**src/rtl/manchester_rx_display_if.sv**
```systemverilog
// Line-side and display-side signals of the Manchester receiver/display driver.
// master = line/button source, slave = receiver driving the display patterns.
interface manchester_rx_display_if;
    logic       mline;
    logic       bright_step;
    logic [7:0] led8;
    logic [7:0] H_digi;
    logic [7:0] L_digi;
    logic [2:0] ld1;
    logic [2:0] ld2;
    logic [1:0] state_select;
    logic       cs;

    modport master (
        output mline, bright_step,
        input  led8, H_digi, L_digi, ld1, ld2, state_select, cs
    );

    modport slave (
        input  mline, bright_step,
        output led8, H_digi, L_digi, ld1, ld2, state_select, cs
    );
endinterface

```
**src/rtl/manchester_rx_display.sv**
```systemverilog
// Manchester byte-frame receiver with parity check, producing raw LED bar,
// seven-segment, RGB status and brightness-select patterns for the dimmer.
module manchester_rx_display #(
    parameter int unsigned OSR = 16
) (
    input  logic                    clk,
    input  logic                    rst_n,
    manchester_rx_display_if.slave  bus
);

    localparam int unsigned CW = $clog2(5 * OSR / 4 + 1);
    localparam logic [CW-1:0] CNT_LO = CW'(3 * OSR / 4);
    localparam logic [CW-1:0] CNT_HI = CW'(5 * OSR / 4);

    typedef enum logic [1:0] {IDLE, RECV, STOP} state_t;

    state_t         state_q, state_d;
    logic [CW-1:0]  cnt_q, cnt_d;
    logic [3:0]     bitcnt_q, bitcnt_d;
    logic [8:0]     sr_q, sr_d;
    logic           sync1_q, ms_q, ms_prev_q;
    logic           ms_edge;
    logic           frame_ok, frame_err;

    logic [7:0]     led8_q, h_digi_q, l_digi_q;
    logic [2:0]     ld1_q, ld2_q;
    logic [1:0]     state_select_q;
    logic           cs_q;

    function automatic logic [6:0] seg7(input logic [3:0] n);
        logic [6:0] s;
        case (n)
            4'h0: s = 7'h3F;  4'h1: s = 7'h06;  4'h2: s = 7'h5B;  4'h3: s = 7'h4F;
            4'h4: s = 7'h66;  4'h5: s = 7'h6D;  4'h6: s = 7'h7D;  4'h7: s = 7'h07;
            4'h8: s = 7'h7F;  4'h9: s = 7'h6F;  4'hA: s = 7'h77;  4'hB: s = 7'h7C;
            4'hC: s = 7'h39;  4'hD: s = 7'h5E;  4'hE: s = 7'h79;  default: s = 7'h71;
        endcase
        return s;
    endfunction

    assign ms_edge = ms_q ^ ms_prev_q;

    always_ff @(posedge clk) begin
        if (!rst_n) begin
            sync1_q   <= 1'b0;
            ms_q      <= 1'b0;
            ms_prev_q <= 1'b0;
            state_q   <= IDLE;
            cnt_q     <= '0;
            bitcnt_q  <= '0;
            sr_q      <= '0;
        end else begin
            sync1_q   <= bus.mline;
            ms_q      <= sync1_q;
            ms_prev_q <= ms_q;
            state_q   <= state_d;
            cnt_q     <= cnt_d;
            bitcnt_q  <= bitcnt_d;
            sr_q      <= sr_d;
        end
    end

    // cnt measures cycles since the last accepted mid-bit edge; anything
    // earlier than 3/4 of a bit is a boundary transition or a glitch.
    always_comb begin
        state_d   = state_q;
        cnt_d     = cnt_q;
        bitcnt_d  = bitcnt_q;
        sr_d      = sr_q;
        frame_ok  = 1'b0;
        frame_err = 1'b0;
        case (state_q)
            IDLE: begin
                if (ms_q && !ms_prev_q) begin
                    cnt_d    = '0;
                    bitcnt_d = '0;
                    state_d  = RECV;
                end
            end
            RECV: begin
                if (ms_edge && cnt_q >= CNT_LO) begin
                    sr_d     = {sr_q[7:0], ms_q};
                    cnt_d    = '0;
                    bitcnt_d = bitcnt_q + 4'd1;
                    if (bitcnt_q == 4'd8) begin
                        state_d = STOP;
                    end
                end else if (cnt_q == CNT_HI) begin
                    frame_err = 1'b1;
                    state_d   = IDLE;
                end else begin
                    cnt_d = cnt_q + 1'b1;
                end
            end
            STOP: begin
                if (cnt_q == CNT_LO) begin
                    state_d = IDLE;
                    if (ms_q || (^sr_q)) begin
                        frame_err = 1'b1;
                    end else begin
                        frame_ok = 1'b1;
                    end
                end else begin
                    cnt_d = cnt_q + 1'b1;
                end
            end
            default: state_d = IDLE;
        endcase
    end

    always_ff @(posedge clk) begin
        if (!rst_n) begin
            led8_q         <= 8'hFF;
            h_digi_q       <= '0;
            l_digi_q       <= '0;
            ld1_q          <= 3'b111;
            ld2_q          <= 3'b111;
            state_select_q <= 2'b11;
            cs_q           <= 1'b0;
        end else begin
            cs_q  <= 1'b1;
            ld1_q <= (state_d == IDLE) ? 3'b111 : 3'b110;
            if (frame_ok) begin
                led8_q   <= ~sr_q[8:1];
                h_digi_q <= {1'b0, seg7(sr_q[8:5])};
                l_digi_q <= {1'b0, seg7(sr_q[4:1])};
                ld2_q    <= 3'b101;
            end else if (frame_err) begin
                h_digi_q[7] <= 1'b1;
                ld2_q       <= 3'b011;
            end
            if (bus.bright_step) begin
                case (state_select_q)
                    2'b01:   state_select_q <= 2'b00;
                    2'b00:   state_select_q <= 2'b10;
                    2'b10:   state_select_q <= 2'b11;
                    default: state_select_q <= 2'b01;
                endcase
            end
        end
    end

    assign bus.led8         = led8_q;
    assign bus.H_digi       = h_digi_q;
    assign bus.L_digi       = l_digi_q;
    assign bus.ld1          = ld1_q;
    assign bus.ld2          = ld2_q;
    assign bus.state_select = state_select_q;
    assign bus.cs           = cs_q;

endmodule

```
**src/flat_wrapper.sv**
```systemverilog
// flat-port wrapper written by rule: the top's interface ports become plain ports
module manchester_rx_display_flat 
#(
    parameter int unsigned OSR = 16
)
  (clk, rst_n, bus_mline, bus_bright_step, bus_led8, bus_H_digi, bus_L_digi, bus_ld1, bus_ld2, bus_state_select, bus_cs);
  manchester_rx_display_if bus_i ();
  input  logic clk;
  input  logic rst_n;
  input wire logic [$bits(bus_i.mline)-1:0] bus_mline;
  input wire logic [$bits(bus_i.bright_step)-1:0] bus_bright_step;
  output wire logic [$bits(bus_i.led8)-1:0] bus_led8;
  output wire logic [$bits(bus_i.H_digi)-1:0] bus_H_digi;
  output wire logic [$bits(bus_i.L_digi)-1:0] bus_L_digi;
  output wire logic [$bits(bus_i.ld1)-1:0] bus_ld1;
  output wire logic [$bits(bus_i.ld2)-1:0] bus_ld2;
  output wire logic [$bits(bus_i.state_select)-1:0] bus_state_select;
  output wire logic [$bits(bus_i.cs)-1:0] bus_cs;
  assign bus_i.mline = bus_mline;
  assign bus_i.bright_step = bus_bright_step;
  assign bus_led8 = bus_i.led8;
  assign bus_H_digi = bus_i.H_digi;
  assign bus_L_digi = bus_i.L_digi;
  assign bus_ld1 = bus_i.ld1;
  assign bus_ld2 = bus_i.ld2;
  assign bus_state_select = bus_i.state_select;
  assign bus_cs = bus_i.cs;
  manchester_rx_display #(.OSR(OSR)) u_core (.clk(clk), .rst_n(rst_n), .bus(bus_i));
endmodule
```
**config.mk**
```make
export PLATFORM = ihp-sg13g2
export DESIGN_NAME = manchester_rx_display_flat
export DESIGN_NICKNAME = d
export VERILOG_FILES = /design/src/rtl/manchester_rx_display_if.sv /design/src/rtl/manchester_rx_display.sv /design/src/flat_wrapper.sv
export SDC_FILE = /design/constraint.sdc
export NUM_CORES = 1
export LEC_CHECK = 0
export BUFFER_PORTS_ARGS = -buffer_cell sg13g2_buf_2
export CELL_PAD_IN_SITES_DETAIL_PLACEMENT = 2
export CELL_PAD_IN_SITES_GLOBAL_PLACEMENT = 2
export CORE_MARGIN = 22
export CORE_UTILIZATION = 35
export CTS_BUF_LIST = sg13g2_buf_4
export DETAILED_ROUTE_END_ITERATION = 10
export PLACE_DENSITY = 0.82
export SYNTH_ARGS = -nofsm -noshare
export SYNTH_HDL_FRONTEND = slang
export SYNTH_SLANG_ARGS = --single-unit
```
**constraint.sdc**
```tcl
create_clock -name clk -period 1.2 [get_ports clk]
set_input_delay 0.12 -clock clk [delete_from_list [all_inputs] [get_ports clk]]
set_output_delay 0.12 -clock clk [all_outputs]
set_load 0.05 [all_outputs]
```
Word level (Yosys, flattened, before mapping)
Memory sizes are Yosys's and may differ from the RTL's. A register that Yosys moved wholly into a read port is not among the register bits.
Cells that the tools add are included.

word-level totals
  input bits = 4
  flip-flop bits (word level) = 40
  memory bits (read-only) = 224
  logic and storage cells = 77
  output and inout bits = 33
  memories kept = 2

cells by class
  eq/ne operators = 11
  add/subtract/negate cells = 2
  muxes and demuxes = 27
  bitwise logic cells = 3
  reductions and logical operators = 17
  magnitude comparators = 1

memory list
  name              depth  bits a word  rd ports  clocked after memory_dff  wr ports  line                         source
  (name not given)  16     7            1         1                         0         manchester_rx_display.sv:32  case (n)
  (name not given)  16     7            1         1                         0         manchester_rx_display.sv:32

operators by type and width
  operator                                                                number
  5-bit 2-to-1 mux                                                        4
  5-bit case mux with 3 select lines                                      1
  2-bit 2-to-1 mux                                                        7
  2-bit case mux with 3 select lines                                      2
  1-bit 2-to-1 mux                                                        9
  9-bit XOR reduction                                                     1
  4-bit 2-to-1 mux                                                        2
  8-bit NOT                                                               1
  4-bit case mux with 2 select lines                                      1
  2-bit logical NOT                                                       3
  5-bit by 1-bit adder with 5-bit output (second input constant)          1
  5-bit by 4-bit equality test with 1-bit output (second input constant)  1
  5-bit equality test (second input constant)                             1
  5-bit by 4-bit >= comparator with 1-bit output (second input constant)  1
  4-bit by 1-bit adder with 4-bit output (second input constant)          1
  2-bit by 1-bit equality test with 1-bit output (second input constant)  2
  2-bit equality test (second input constant)                             2
  4-bit equality test (second input constant)                             1
  2-bit by 1-bit != test with 1-bit output (second input constant)        2
  4-bit AND reduction                                                     1
  2-bit nonzero test                                                      2
  1-bit logical NOT                                                       3
  3-bit by 2-bit != test with 1-bit output (second input constant)        1
  3-bit AND reduction                                                     1
  other kinds (9)                                                         10

Logic depth before layout (Yosys ltp)
Gate-level depths: netlist of run 1.

  depth in word-level cells = 7
  mapped depth = 9
  depth with buffers taken out = 6

Worst setup path after synthesis of run 1
No wires, ideal clock.

  kind = reg2reg
  start = reg u_core.sr_q[6]
  end = reg u_core.h_digi_q[0] (netlist: u_core.bus.H_digi[0])
  setup slack = -0.097 ns
  arrival time = 1.168 ns
  stages on the path, launching flop included = 7
  buffers on the path = 0
  data required time = 1.071 ns
  period minus slack after synthesis = 1.297 ns
  cells stage by stage = dfrbpq_1 xor2_1 xnor2_1 xnor2_1 xor2_1 nand2_2 o21ai_1

between the ends
  word-level cells in the longest chain between the ends = 5

RTL lines
  what                    line                         source
  from (decl)             manchester_rx_display.sv:20  logic [8:0] sr_q, sr_d;
  from (signal assigned)  manchester_rx_display.sv:59  sr_q <= sr_d;
  9-bit XOR reduction     manchester_rx_display.sv:98  if (ms_q || (^sr_q)) begin
  1-bit logical OR        manchester_rx_display.sv:98
  1-bit 2-to-1 mux        manchester_rx_display.sv:98
  1-bit 2-to-1 mux        manchester_rx_display.sv:96  if (cnt_q == CNT_LO) begin
  1-bit 2-to-1 mux        manchester_rx_display.sv:72  case (state_q)
  to (decl)               manchester_rx_display.sv:25  logic [7:0] led8_q, h_digi_q, l_digi_q;

Parallel ways exist; a longest one is shown, timed or not.
A chain may end at the register's enable or synchronous reset.

Final worst setup path of run 1
  start = reg u_core.sr_q[4]
  end = reg u_core.led8_q[2] (netlist: u_core.bus.led8[2])

between the ends
  word-level cells in the longest chain between the ends = 5

RTL lines
  what                  line                          source
  9-bit XOR reduction   manchester_rx_display.sv:98
  1-bit logical OR      manchester_rx_display.sv:98
  1-bit 2-to-1 mux      manchester_rx_display.sv:98
  1-bit 2-to-1 mux      manchester_rx_display.sv:96
  1-bit 2-to-1 mux      manchester_rx_display.sv:72
  to (signal assigned)  manchester_rx_display.sv:124  led8_q <= ~sr_q[8:1];
  to (decl)             manchester_rx_display.sv:25

No other way between the ends.

==> results of run 1 <==
-- per-layer routing --
metal | share of wire, % | vias to the layer above
Metal2 | 58 | 1336
Metal4 | 0.68 | 0
Metal3 | 42 | 20
Metal1 | - | 1466
Metal5 | 0 | -
-- state kept, by name (all words and copies together), names as in the netlist --
signal and cells:
u_core.bitcnt_q 4, u_core.bus.H_digi 8, u_core.bus.L_digi 7, u_core.bus.cs 1, u_core.bus.ld1 1, u_core.bus.ld2 2, u_core.bus.led8 8, u_core.bus.state_select 2
u_core.cnt_q 5, u_core.ms_prev_q 1, u_core.ms_q 1, u_core.sr_q 9, u_core.state_q 2, u_core.sync1_q 1
-- repair_timing --
item / CTS / global route
endpoints found under the setup margin: 30 / 40
gates resized for setup: 11 / 24
pin swaps: 27 / 16
setup buffers: 15 / 5
hold buffers: 0 / 0
-- worst reg2reg max path: cells and delay by family, from the launching register on --
kind          cells  stage delay, ns
xor+xnor          3            0.40
buf+inv           2            0.24
mux               1            0.23
flops             1            0.21
simple gates      2            0.17
-- layout make-up --
| type | instances | area [um2] | area share [%] |
|---|---|---|---|
| tie cells | 56 | 406.4 | 6.018 |
| inverters | 12 | 65.32 | 0.9672 |
| multi-input cells | 255 | 2524 | 37.37 |
| clock inverters | 7 | 38.10 | 0.5642 |
| flip-flops and latches | 52 | 2564 | 37.96 |
| repair buffers | 110 | 1025 | 15.18 |
| clock buffers | 9 | 130.6 | 1.934 |
-- cell usage in the layout (no fill, tap or decap), drive strengths merged, types with 17 or more instances in the layout --
cell type  Yosys  routed
dfrbpq        52      52
inv           12      19
buf           26     119
nand3         41      41
a21oi         26      26
nand2         35      35
tiehi          1      55
nor2          20      20
o21ai         32      32
nor3          17      17
nand2b        25      25
-- logic make-up after synthesis --
logic type             after synthesis
AO/OA/AOI/OAI                       65
flip-flops                          52
XOR/XNOR                            14
AND/OR/NAND/NOR                    170
multiplexers                         6
other                                2
buffers and inverters               38
-- report_power, final --
| part | switching (mW) | total, mW | internal [mW] |
|---|---|---|---|
| clock | 0.408 | 0.703 | 0.295 |
| sequential | 0.00809 | 2.30 | 2.30 |
| combinational | 0.112 | 0.152 | 0.0400 |
| total | 0.528 | 3.16 | 2.63 |
-- worst paths after layout --
check	start	to	depth (start not counted)
setup reg to reg	u_core.sr_q[4]	u_core.bus.led8[2]	8
setup / recovery	u_core.sr_q[4]	u_core.bus.led8[2]	8
hold / removal	bus_mline	u_core.sync1_q	2
hold reg to reg	u_core.sync1_q	u_core.ms_q	1
-- per-stage QoR --
stage | power [mW] | util, % | setup slack, ns | setup TNS [ns] | hold slack, ns
final | 3.159 | 45.61 | -0.1496 | -3.034 | 0.04129
after global placement | 2.468 | 42.21 | -0.04113 | -0.8037 | 0.2601
after global routing | 3.282 | 45.61 | -0.2378 | -5.512 | 0.008043
after CTS | 3.168 | 44.64 | -0.06624 | -0.9875 | 0.03256
after detailed placement | 2.472 | 42.21 | -0.1407 | -2.353 | 0.2589
after floorplan | 2.437 | - | -0.07621 | -0.9735 | 0.1522
==> results.sh, run 1 <==
export IMPL_max_stage_delay_ns=0.23
export IMPL_period_needed_ns=1.350
export IMPL_ys_ff_latch=52
export IMPL_cts_tree="done"
export IMPL_grt_ovfl_total=0
export IMPL_core_area_mm2=0.01481
export IMPL_startpoint_type="flop"
export IMPL_hold_viol_final=0
export IMPL_synthFlopType="dfrbpq_1"
export IMPL_initial_core_util_pct=35.58
export IMPL_worst_slack_ns=-0.1496
export IMPL_yosysMostFrequentCell="dfrbpq_1"
export IMPL_drv_fanout=0
export IMPL_drc_errors=0
export IMPL_place_congestion=0.5147
export IMPL_ir_drop_v=0.005395
export IMPL_clk_pin_slew_ns=0.05
export IMPL_grt_usage_pct=6.110
export IMPL_avgViaCountPerCell=5.633
export IMPL_fin_crit_sh_pct=112.5
export IMPL_synth_area_per_cell_um2=15.18
export IMPL_finalInstanceArea_mm2=0.006753
export IMPL_synth_compound_area_share_pct=11.57
export IMPL_grt_pass1_vias=3047
export IMPL_cts_buffers=9
export IMPL_die_h_um=166.7
export IMPL_tightest_slew_ns=0.2605
export IMPL_slew_viol_final=0
export IMPL_cap_viol_max_count=0
export IMPL_holdCritPathClass="in -> reg"
export IMPL_cts_sinks=52
export IMPL_taps=0
export IMPL_wl_metal2_um=7609
export IMPL_synth_xor_area_share_pct=3.858
export IMPL_synth_area_mm2=0.005267
export IMPL_r2r_setup_slack_ns=-0.15
export IMPL_seq_area_frac_synth_pct=48.37
export IMPL_dieArea_mm2=0.02778
export IMPL_synthSimpleGateAreaFrac_pct=28.49
export IMPL_synth_area_leader_cell="dfrbpq_1"
export IMPL_final_antenna_net_count=0
export IMPL_worstPathRequired_ns=1.33
export IMPL_cpMostUsedCell="xnor2_1"
export IMPL_placed_cell_area_mm2=0.006249
export IMPL_grt_pass1_wl_um=19940
export IMPL_grtUsagemetal4_pct=0
export IMPL_areaGrowthSynthToFinish_pct=28.21
export IMPL_h_tree_depth=3
export IMPL_grt_busiest_layer="Metal2"
export IMPL_wl_metal3_um=5523
export IMPL_metal2_usage_pct=16.05
export IMPL_dr_first_iter_drc_count=130
export IMPL_synth_area_leaders="dfrbpq_1, nand3_1, o21ai_1, nand2_1, a21oi_1"
export IMPL_crit_family="XOR/XNOR gates"
export IMPL_place_inst=467
export IMPL_fin_nets=500
export IMPL_rsz0062_at_grt="true"
export IMPL_leakagePower_nw=517.0
export IMPL_outcome="finished with violations"
export IMPL_antenna_found_initial=0
export IMPL_postSynthCellCount=347
export IMPL_drive_above_1_share_pct=18.36
export IMPL_violations="negative setup slack"
export IMPL_relSlewSlack_pct=89.61
export IMPL_wl_metal4_um=90
export IMPL_max_freq_mhz=741.0
export IMPL_n_antenna_cell=0
export IMPL_power_density_mw_per_mm2=467.8
export IMPL_grt_max_degree=9
export IMPL_vias=2822
export IMPL_clockBufferDepth=2
export IMPL_crit_fanout=4
export IMPL_clk_latency_ns=0.25
export IMPL_totalWireLength_um=13220
export IMPL_io_pins=37
export IMPL_die_w_um=166.7
export IMPL_drt_wirelength_per_cell_um=26.39
export IMPL_yosys_mux_area_fraction_pct=2.101
export IMPL_yosysUniqueCellTypes=33
export IMPL_synth_common_cells="dfrbpq_1, nand3_1, nand2_1"
export IMPL_yosysWarnings=1
export IMPL_synth_comb_area_leader="simple AND/OR/NAND/NOR gates"
export IMPL_place_hpwl_um=9204
export IMPL_nFillCells=1018
export IMPL_dr_pass1_iters=4
export IMPL_rows=32
export IMPL_synth_top_area_share_pct=48.37
export IMPL_critPathArrivalTime_ns=1.48
export IMPL_crit_path_top_delay_cell="mux2_2"
export IMPL_use_metal3_pct=9.197
export IMPL_path_class="reg -> reg"
export IMPL_instances_no_fill=501
export IMPL_finalClockSkew_ns=0.01498
export IMPL_cp_cell_sequence="xnor2_1 > xnor2_1 > xnor2_1 > buf_2 > mux2_2 > buf_4 > nor3_1 > nor2b_1"
export IMPL_end_kind="flop"
export IMPL_io_buffers=32
export IMPL_cts_root_buf="buf_4"
export IMPL_cp_num_buf_inv=2
export IMPL_setup_violations_final=27
Note: power is estimated with default switching activity, not from simulation.
==> inputs of run 2 (changes only) <==
- CAP_MARGIN: unset -> 20
- GPL_TIMING_DRIVEN: unset -> 0
==> run 2 against run 1 <==
Compared with the run above: cell area rose by 4.5%; utilization grew 2.0 points; the flow still finishes with violations (negative setup slack); combinational power grew 14%; wire length grew 21%; non-clock buffer count grew 26; total power grew 1.4%; clock skew shrank 0.0020 ns; global-route usage increased by 0.88 points; sequential power hardly changed; cell count grew 5.0%; critical endpoint is now u_core.bus.L_digi[4].
==> results.sh, run 2 (same netlist as run 1, synthesis figures left out) <==
export IMPL_setup_violations_final=31
export IMPL_die_w_um=166.7
export IMPL_holdCritPathClass="in -> reg"
export IMPL_grt_ovfl_total=0
export IMPL_layout_common_cells="buf_1, tiehi, buf_2"
export IMPL_grt_pass1_vias=3142
export IMPL_wl_metal4_um=835
export IMPL_areaGrowthSynthToFinish_pct=33.93
export IMPL_place_inst=456
export IMPL_leakagePower_nw=505.3
export IMPL_topRoutingLayerUsed="Metal4"
export IMPL_vias=3068
export IMPL_startpoint_type="flop"
export IMPL_totalWireLength_um=15950
export IMPL_outcome="finished with violations"
export IMPL_worstPathRequired_ns=1.31
export IMPL_cts_tree="done"
export IMPL_drt_wirelength_per_cell_um=30.32
export IMPL_r2r_start="u_core.state_q[0]"
export IMPL_fin_util_pct=47.65
export IMPL_ff2ff_path_depth=9
export IMPL_critPathCapture="u_core.bus.L_digi[4]"
export IMPL_fin_crit_sh_pct=118.0
export IMPL_fin_nets=526
export IMPL_largest_register="u_core.sr_q"
export IMPL_drv_fanout=0
export IMPL_core_area_mm2=0.01481
export IMPL_clk_latency_ns=0.24
export IMPL_final_common_cell="buf_1"
export IMPL_clockBufferDepth=2
export IMPL_end_kind="flop"
export IMPL_taps=0
export IMPL_grt_usage_pct=6.989
export IMPL_initial_core_util_pct=35.58
export IMPL_dr_pass1_iters=4
export IMPL_cts_root_buf="buf_4"
export IMPL_relSlewSlack_pct=86.60
export IMPL_dieArea_mm2=0.02778
export IMPL_finalClockSkew_ns=0.01301
export IMPL_n_antenna_cell=0
export IMPL_power_total_mw=3.204
export IMPL_r2r_end="u_core.bus.L_digi[4]"
export IMPL_io_buffers=32
export IMPL_path_class="reg -> reg"
export IMPL_drc_errors=0
export IMPL_die_h_um=166.7
export IMPL_cts_sinks=52
export IMPL_grt_max_degree=9
export IMPL_instances_no_fill=526
export IMPL_crit_fanout=8
export IMPL_wl_metal3_um=6530
export IMPL_avgViaCountPerCell=5.833
export IMPL_grt_pass1_wl_um=22090
export IMPL_dr_first_iter_drc_count=188
export IMPL_critPathArrivalTime_ns=1.53
export IMPL_worstSetupStartpoint="u_core.state_q[0]"
export IMPL_h_tree_depth=3
export IMPL_place_ws_ns=-0.6585
export IMPL_rows=32
export IMPL_rsz0062_at_grt="true"
export IMPL_cts_buffers=9
export IMPL_clk_pin_slew_ns=0.06
export IMPL_drive_above_1_share_pct=19.96
export IMPL_slew_viol_final=0
export IMPL_max_freq_mhz=706.1
export IMPL_ir_drop_v=0.009257
export IMPL_antenna_found_initial=0
export IMPL_violations="negative setup slack"
export IMPL_r2r_setup_slack_ns=-0.22
export IMPL_largest_register_ffs=9
export IMPL_io_pins=37
export IMPL_worst_slack_ns=-0.2163
export IMPL_tightest_slew_ns=0.3360
export IMPL_place_hpwl_um=9790
export IMPL_cap_viol_max_count=0
export IMPL_power_density_mw_per_mm2=454.2
export IMPL_final_antenna_net_count=0
export IMPL_hold_viol_final=0
export IMPL_place_congestion=0.5081
export IMPL_period_needed_ns=1.416
export IMPL_wl_metal2_um=8584
==> run 2: cell count changes in the layout (fill, tap and decap cells not counted), sizes merged <==
cell / change
dlygate4sd3: +1
inv: -1
buf: +25
==> run 2: how the worst min path moves through the flow <==
stage	from	to	slack, ns	depth (start not counted)
2_1_floorplan	rst_n	u_core.bus.cs	0.15	0
3_3_place_gp	rst_n	u_core.bus.cs	0.22	1
3_5_place_dp	rst_n	u_core.bus.cs	0.22	1
4_1_cts	bus_mline	u_core.sync1_q	0.03	2
5_1_grt	bus_mline	u_core.sync1_q	0.01	2
6_report	bus_mline	u_core.sync1_q	0.04	2
==> run 2: what timing repair did <==
item / in CTS / in global routing
endpoints found under the setup margin: 44 / 41
gates resized for setup: 46 / 31
endpoints found under the hold margin: 1 / 0
hold buffers: 1 / 0
setup buffers: 39 / 25
pin swaps: 19 / 21
==> run 2: where the power goes <==
part / switching (mW) / total [mW] / internal [mW]
clock network: 0.431 / 0.724 / 0.293
registers: 0.00986 / 2.31 / 2.30
logic: 0.124 / 0.174 / 0.0506
==> run 2: per-layer routing <==
metal | GRT usage [%] | vias to the layer above
Metal5 | 0 | -
Metal4 | 0 | 0
Metal3 | 10.30 | 83
Metal2 | 18.66 | 1459
Metal1 | - | 1526
==> run 2: cell type report <==
class                      instances  area, um2
buffer                            21      188.7
clock buffer                       9      130.6
clock inverter                     6      32.66
fill                             995       7751
inverter                          12      67.13
multi-input combinational        255       2535
sequential                        52       2573
tie                               56      406.4
timing repair buffer             115       1121
==> run 2: critical path, stage by stage, from the launching register on <==
cell	delay, ns
dfrbpq_2	0.22
nand2b_2	0.14
buf_1	0.10
or4_1	0.23
nor2_2	0.10
mux2_2	0.17
buf_8	0.10
buf_16	0.07
nand3_1	0.09
nand2_1	0.07
==> run 2: metrics by stage <==
| step | setup TNS [ns] | instance area (um2) | hold slack, ns |
|---|---|---|---|
| 2_1_floorplan | -0.9735 | 5690 | 0.1522 |
| 3_3_place_gp | -9.043 | 5980 | 0.2164 |
| 3_5_place_dp | -16.93 | 6147 | 0.2197 |
| 4_1_cts | -2.914 | 6777 | 0.03117 |
| 5_1_grt | -8.093 | 7054 | 0.01328 |
| 6_report | -4.566 | 7054 | 0.04456 |
==> inputs of run 3 (changes only) <==
- CORE_ASPECT_RATIO: unset -> 0.5
==> run 3 against run 2 <==
Compared with the run above: clock power rose by 4.6%; via count increased by 7.2%; critical endpoint is now u_core.bus.led8[7]; combinational power rose by 10%; worst hold slack lost 0.031 ns; critical path depth rose by 1; total power up 1.6%; first-iteration DRC count grew 14%; the flow still finishes with violations (negative setup slack); global-route usage down 0.32 points; cell area rose by 1.3%; setup slack worse by 0.071 ns.
==> results.sh, run 3 (same netlist as run 1, synthesis figures left out) <==
export IMPL_grt_pass1_wl_um=21900
export IMPL_drt_wirelength_per_cell_um=33.55
export IMPL_power_frac_seq_pct=70.9
export IMPL_worstHoldStart="bus_mline"
export IMPL_crit_fanout=5
export IMPL_clk_pin_slew_ns=0.06
export IMPL_areaGrowthSynthToFinish_pct=35.69
export IMPL_net_switching_power_mw=0.6047
export IMPL_die_w_um=217.5
export IMPL_grt_max_degree=9
export IMPL_core_area_mm2=0.01441
export IMPL_clk_latency_ns=0.25
export IMPL_layout_common_cells="buf_1, tiehi, buf_2"
export IMPL_die_h_um=130.7
export IMPL_ff2ff_path_depth=10
export IMPL_fin_nets=529
export IMPL_initial_core_util_pct=36.55
export IMPL_dr_first_iter_drc_count=215
export IMPL_cts_tree="done"
export IMPL_h_tree_depth=3
export IMPL_clockBufferDepth=2
export IMPL_power_density_mw_per_mm2=455.3
export IMPL_rows=22
export IMPL_combPwrFrac_pct=5.9
export IMPL_tightest_slew_ns=0.3719
export IMPL_hold_path_depth=2
export IMPL_nFillCells=959
export IMPL_io_pins=37
export IMPL_cap_viol_max_count=0
export IMPL_slew_viol_final=0
export IMPL_place_inst=456
export IMPL_wl_metal3_um=6335
export IMPL_r2r_start="u_core.sr_q[2]"
export IMPL_hold_end="u_core.sync1_q"
export IMPL_dr_pass1_iters=4
export IMPL_largest_register="u_core.sr_q"
export IMPL_dieArea_mm2=0.02844
export IMPL_hold_worst_slack_ns=0.01342
export IMPL_outcome="finished with violations"
export IMPL_worstPathRequired_ns=1.30
export IMPL_wl_metal4_um=779
export IMPL_largest_register_ffs=9
export IMPL_startpoint_type="flop"
export IMPL_cts_buffers=9
export IMPL_end_kind="flop"
export IMPL_drv_fanout=0
export IMPL_period_needed_ns=1.487
export IMPL_final_common_cell="buf_1"
export IMPL_n_antenna_cell=0
export IMPL_r2r_end="u_core.bus.led8[7]"
export IMPL_hold_viol_final=0
export IMPL_topRoutingLayerUsed="Metal5"
export IMPL_grt_ovfl_total=0
export IMPL_totalWireLength_um=17780
export IMPL_grt_pass1_vias=3082
export IMPL_place_hpwl_um=10340
export IMPL_io_buffers=32
export IMPL_drive_above_1_share_pct=20.75
export IMPL_leakagePower_nw=479.8
export IMPL_vias=3289
export IMPL_antenna_found_initial=0
export IMPL_power_total_mw=3.254
export IMPL_worst_slack_ns=-0.2870
export IMPL_holdCritPathClass="in -> reg"
export IMPL_sw_frac_of_total_pct=18.58
export IMPL_rsz0062_at_grt="true"
export IMPL_instances_no_fill=530
export IMPL_grt_usage_pct=6.667
export IMPL_path_class="reg -> reg"
export IMPL_relSlewSlack_pct=85.17
export IMPL_fin_crit_sh_pct=123.9
export IMPL_ir_drop_v=0.008870
export IMPL_setup_violations_final=32
export IMPL_place_congestion=0.4709
export IMPL_wl_metal2_um=10580
export IMPL_final_antenna_net_count=0
export IMPL_finalClockSkew_ns=0.01262
export IMPL_drc_errors=0
export IMPL_critPathArrivalTime_ns=1.59
export IMPL_max_freq_mhz=672.5
export IMPL_cts_root_buf="buf_4"
export IMPL_fin_util_pct=49.60
export IMPL_r2r_setup_slack_ns=-0.29
export IMPL_taps=0
export IMPL_p_clk_share_pct=23.3
export IMPL_cts_sinks=52
export IMPL_avgViaCountPerCell=6.206
export IMPL_violations="negative setup slack"
export IMPL_p_int_mw=2.649
-- run 3: changes by cell type in the layout (fill, tap and decap cells not counted), moves of 2 or more --
cell     delta
inv_1       +2
buf_1       -4
nor3_2      +3
buf_2       +5
nor3_1      -3
a21oi_1     +2
a21oi_2     -2
buf_8       +4
buf_4       -2
-- run 3: stage by stage --
step | TNS [ns] | worst slack, ns | area (um2)
floorplan | -0.9735 | -0.07621 | 5690
global placement | -9.035 | -0.3270 | 5980
detailed placement | -17.72 | -0.7783 | 6147
CTS | -3.371 | -0.2004 | 6766
global route | -8.019 | -0.3556 | 7147
finish | -5.773 | -0.2870 | 7147
-- run 3: layer usage --
layer | GRT usage, % | vias to the layer above
Metal3 | 9.210 | 125
Metal4 | 0.2339 | 13
Metal2 | 18.39 | 1627
Metal5 | 0 | -
Metal1 | - | 1524
-- run 3: what timing repair did --
action | CTS | global route
setup endpoints to repair | 42 | 42
pin swaps | 22 | 40
gates resized for setup | 48 | 31
cloned | 0 | 0
hold buffers | 1 | 0
setup buffers | 38 | 34
endpoints found under the hold margin | 1 | 0
-- run 3: area by class of cell --
class | count | area [um2] | area share [%]
Buffer | 21 | 188.7 | 2.640
Multi-Input combinational cell | 255 | 2542 | 35.57
Clock buffer | 9 | 130.6 | 1.828
Timing Repair Buffer | 118 | 1203 | 16.83
Sequential cell | 52 | 2573 | 36.00
Clock inverter | 7 | 38.10 | 0.5331
Inverter | 12 | 65.32 | 0.9139
Tie cell | 56 | 406.4 | 5.687
-- run 3: critical path: stages (launching register included) --
cell      delay [ns]
dfrbpq_2        0.21
buf_8           0.08
xnor2_1         0.10
xnor2_1         0.13
buf_2           0.10
buf_2           0.09
buf_2           0.09
xnor2_1         0.16
buf_1           0.11
o21ai_1         0.13
nand3_1         0.17
-- run 3: worst max path at each step --
stage                     slack, ns              start                    to
after floorplan               -0.08  u_core.state_q[0]  u_core.bus.H_digi[1]
after global placement        -0.33  u_core.state_q[0]  u_core.bus.H_digi[1]
after detailed placement      -0.78  u_core.state_q[0]  u_core.bus.L_digi[4]
after CTS                     -0.20  u_core.state_q[0]  u_core.bus.L_digi[4]
after global routing          -0.36     u_core.sr_q[2]    u_core.bus.led8[7]
final                         -0.29     u_core.sr_q[2]    u_core.bus.led8[7]
-- run 3: power groups by stage --
stage / combinational [mW] / sequential, mW / clock [mW]
3_3_place_gp: 0.134 / 2.34 / 0
3_5_place_dp: 0.145 / 2.34 / 0
2_1_floorplan: 0.0901 / 2.35 / 0
6_report: 0.192 / 2.31 / 0.757
4_1_cts: 0.155 / 2.31 / 0.741
5_1_grt: 0.208 / 2.30 / 0.827
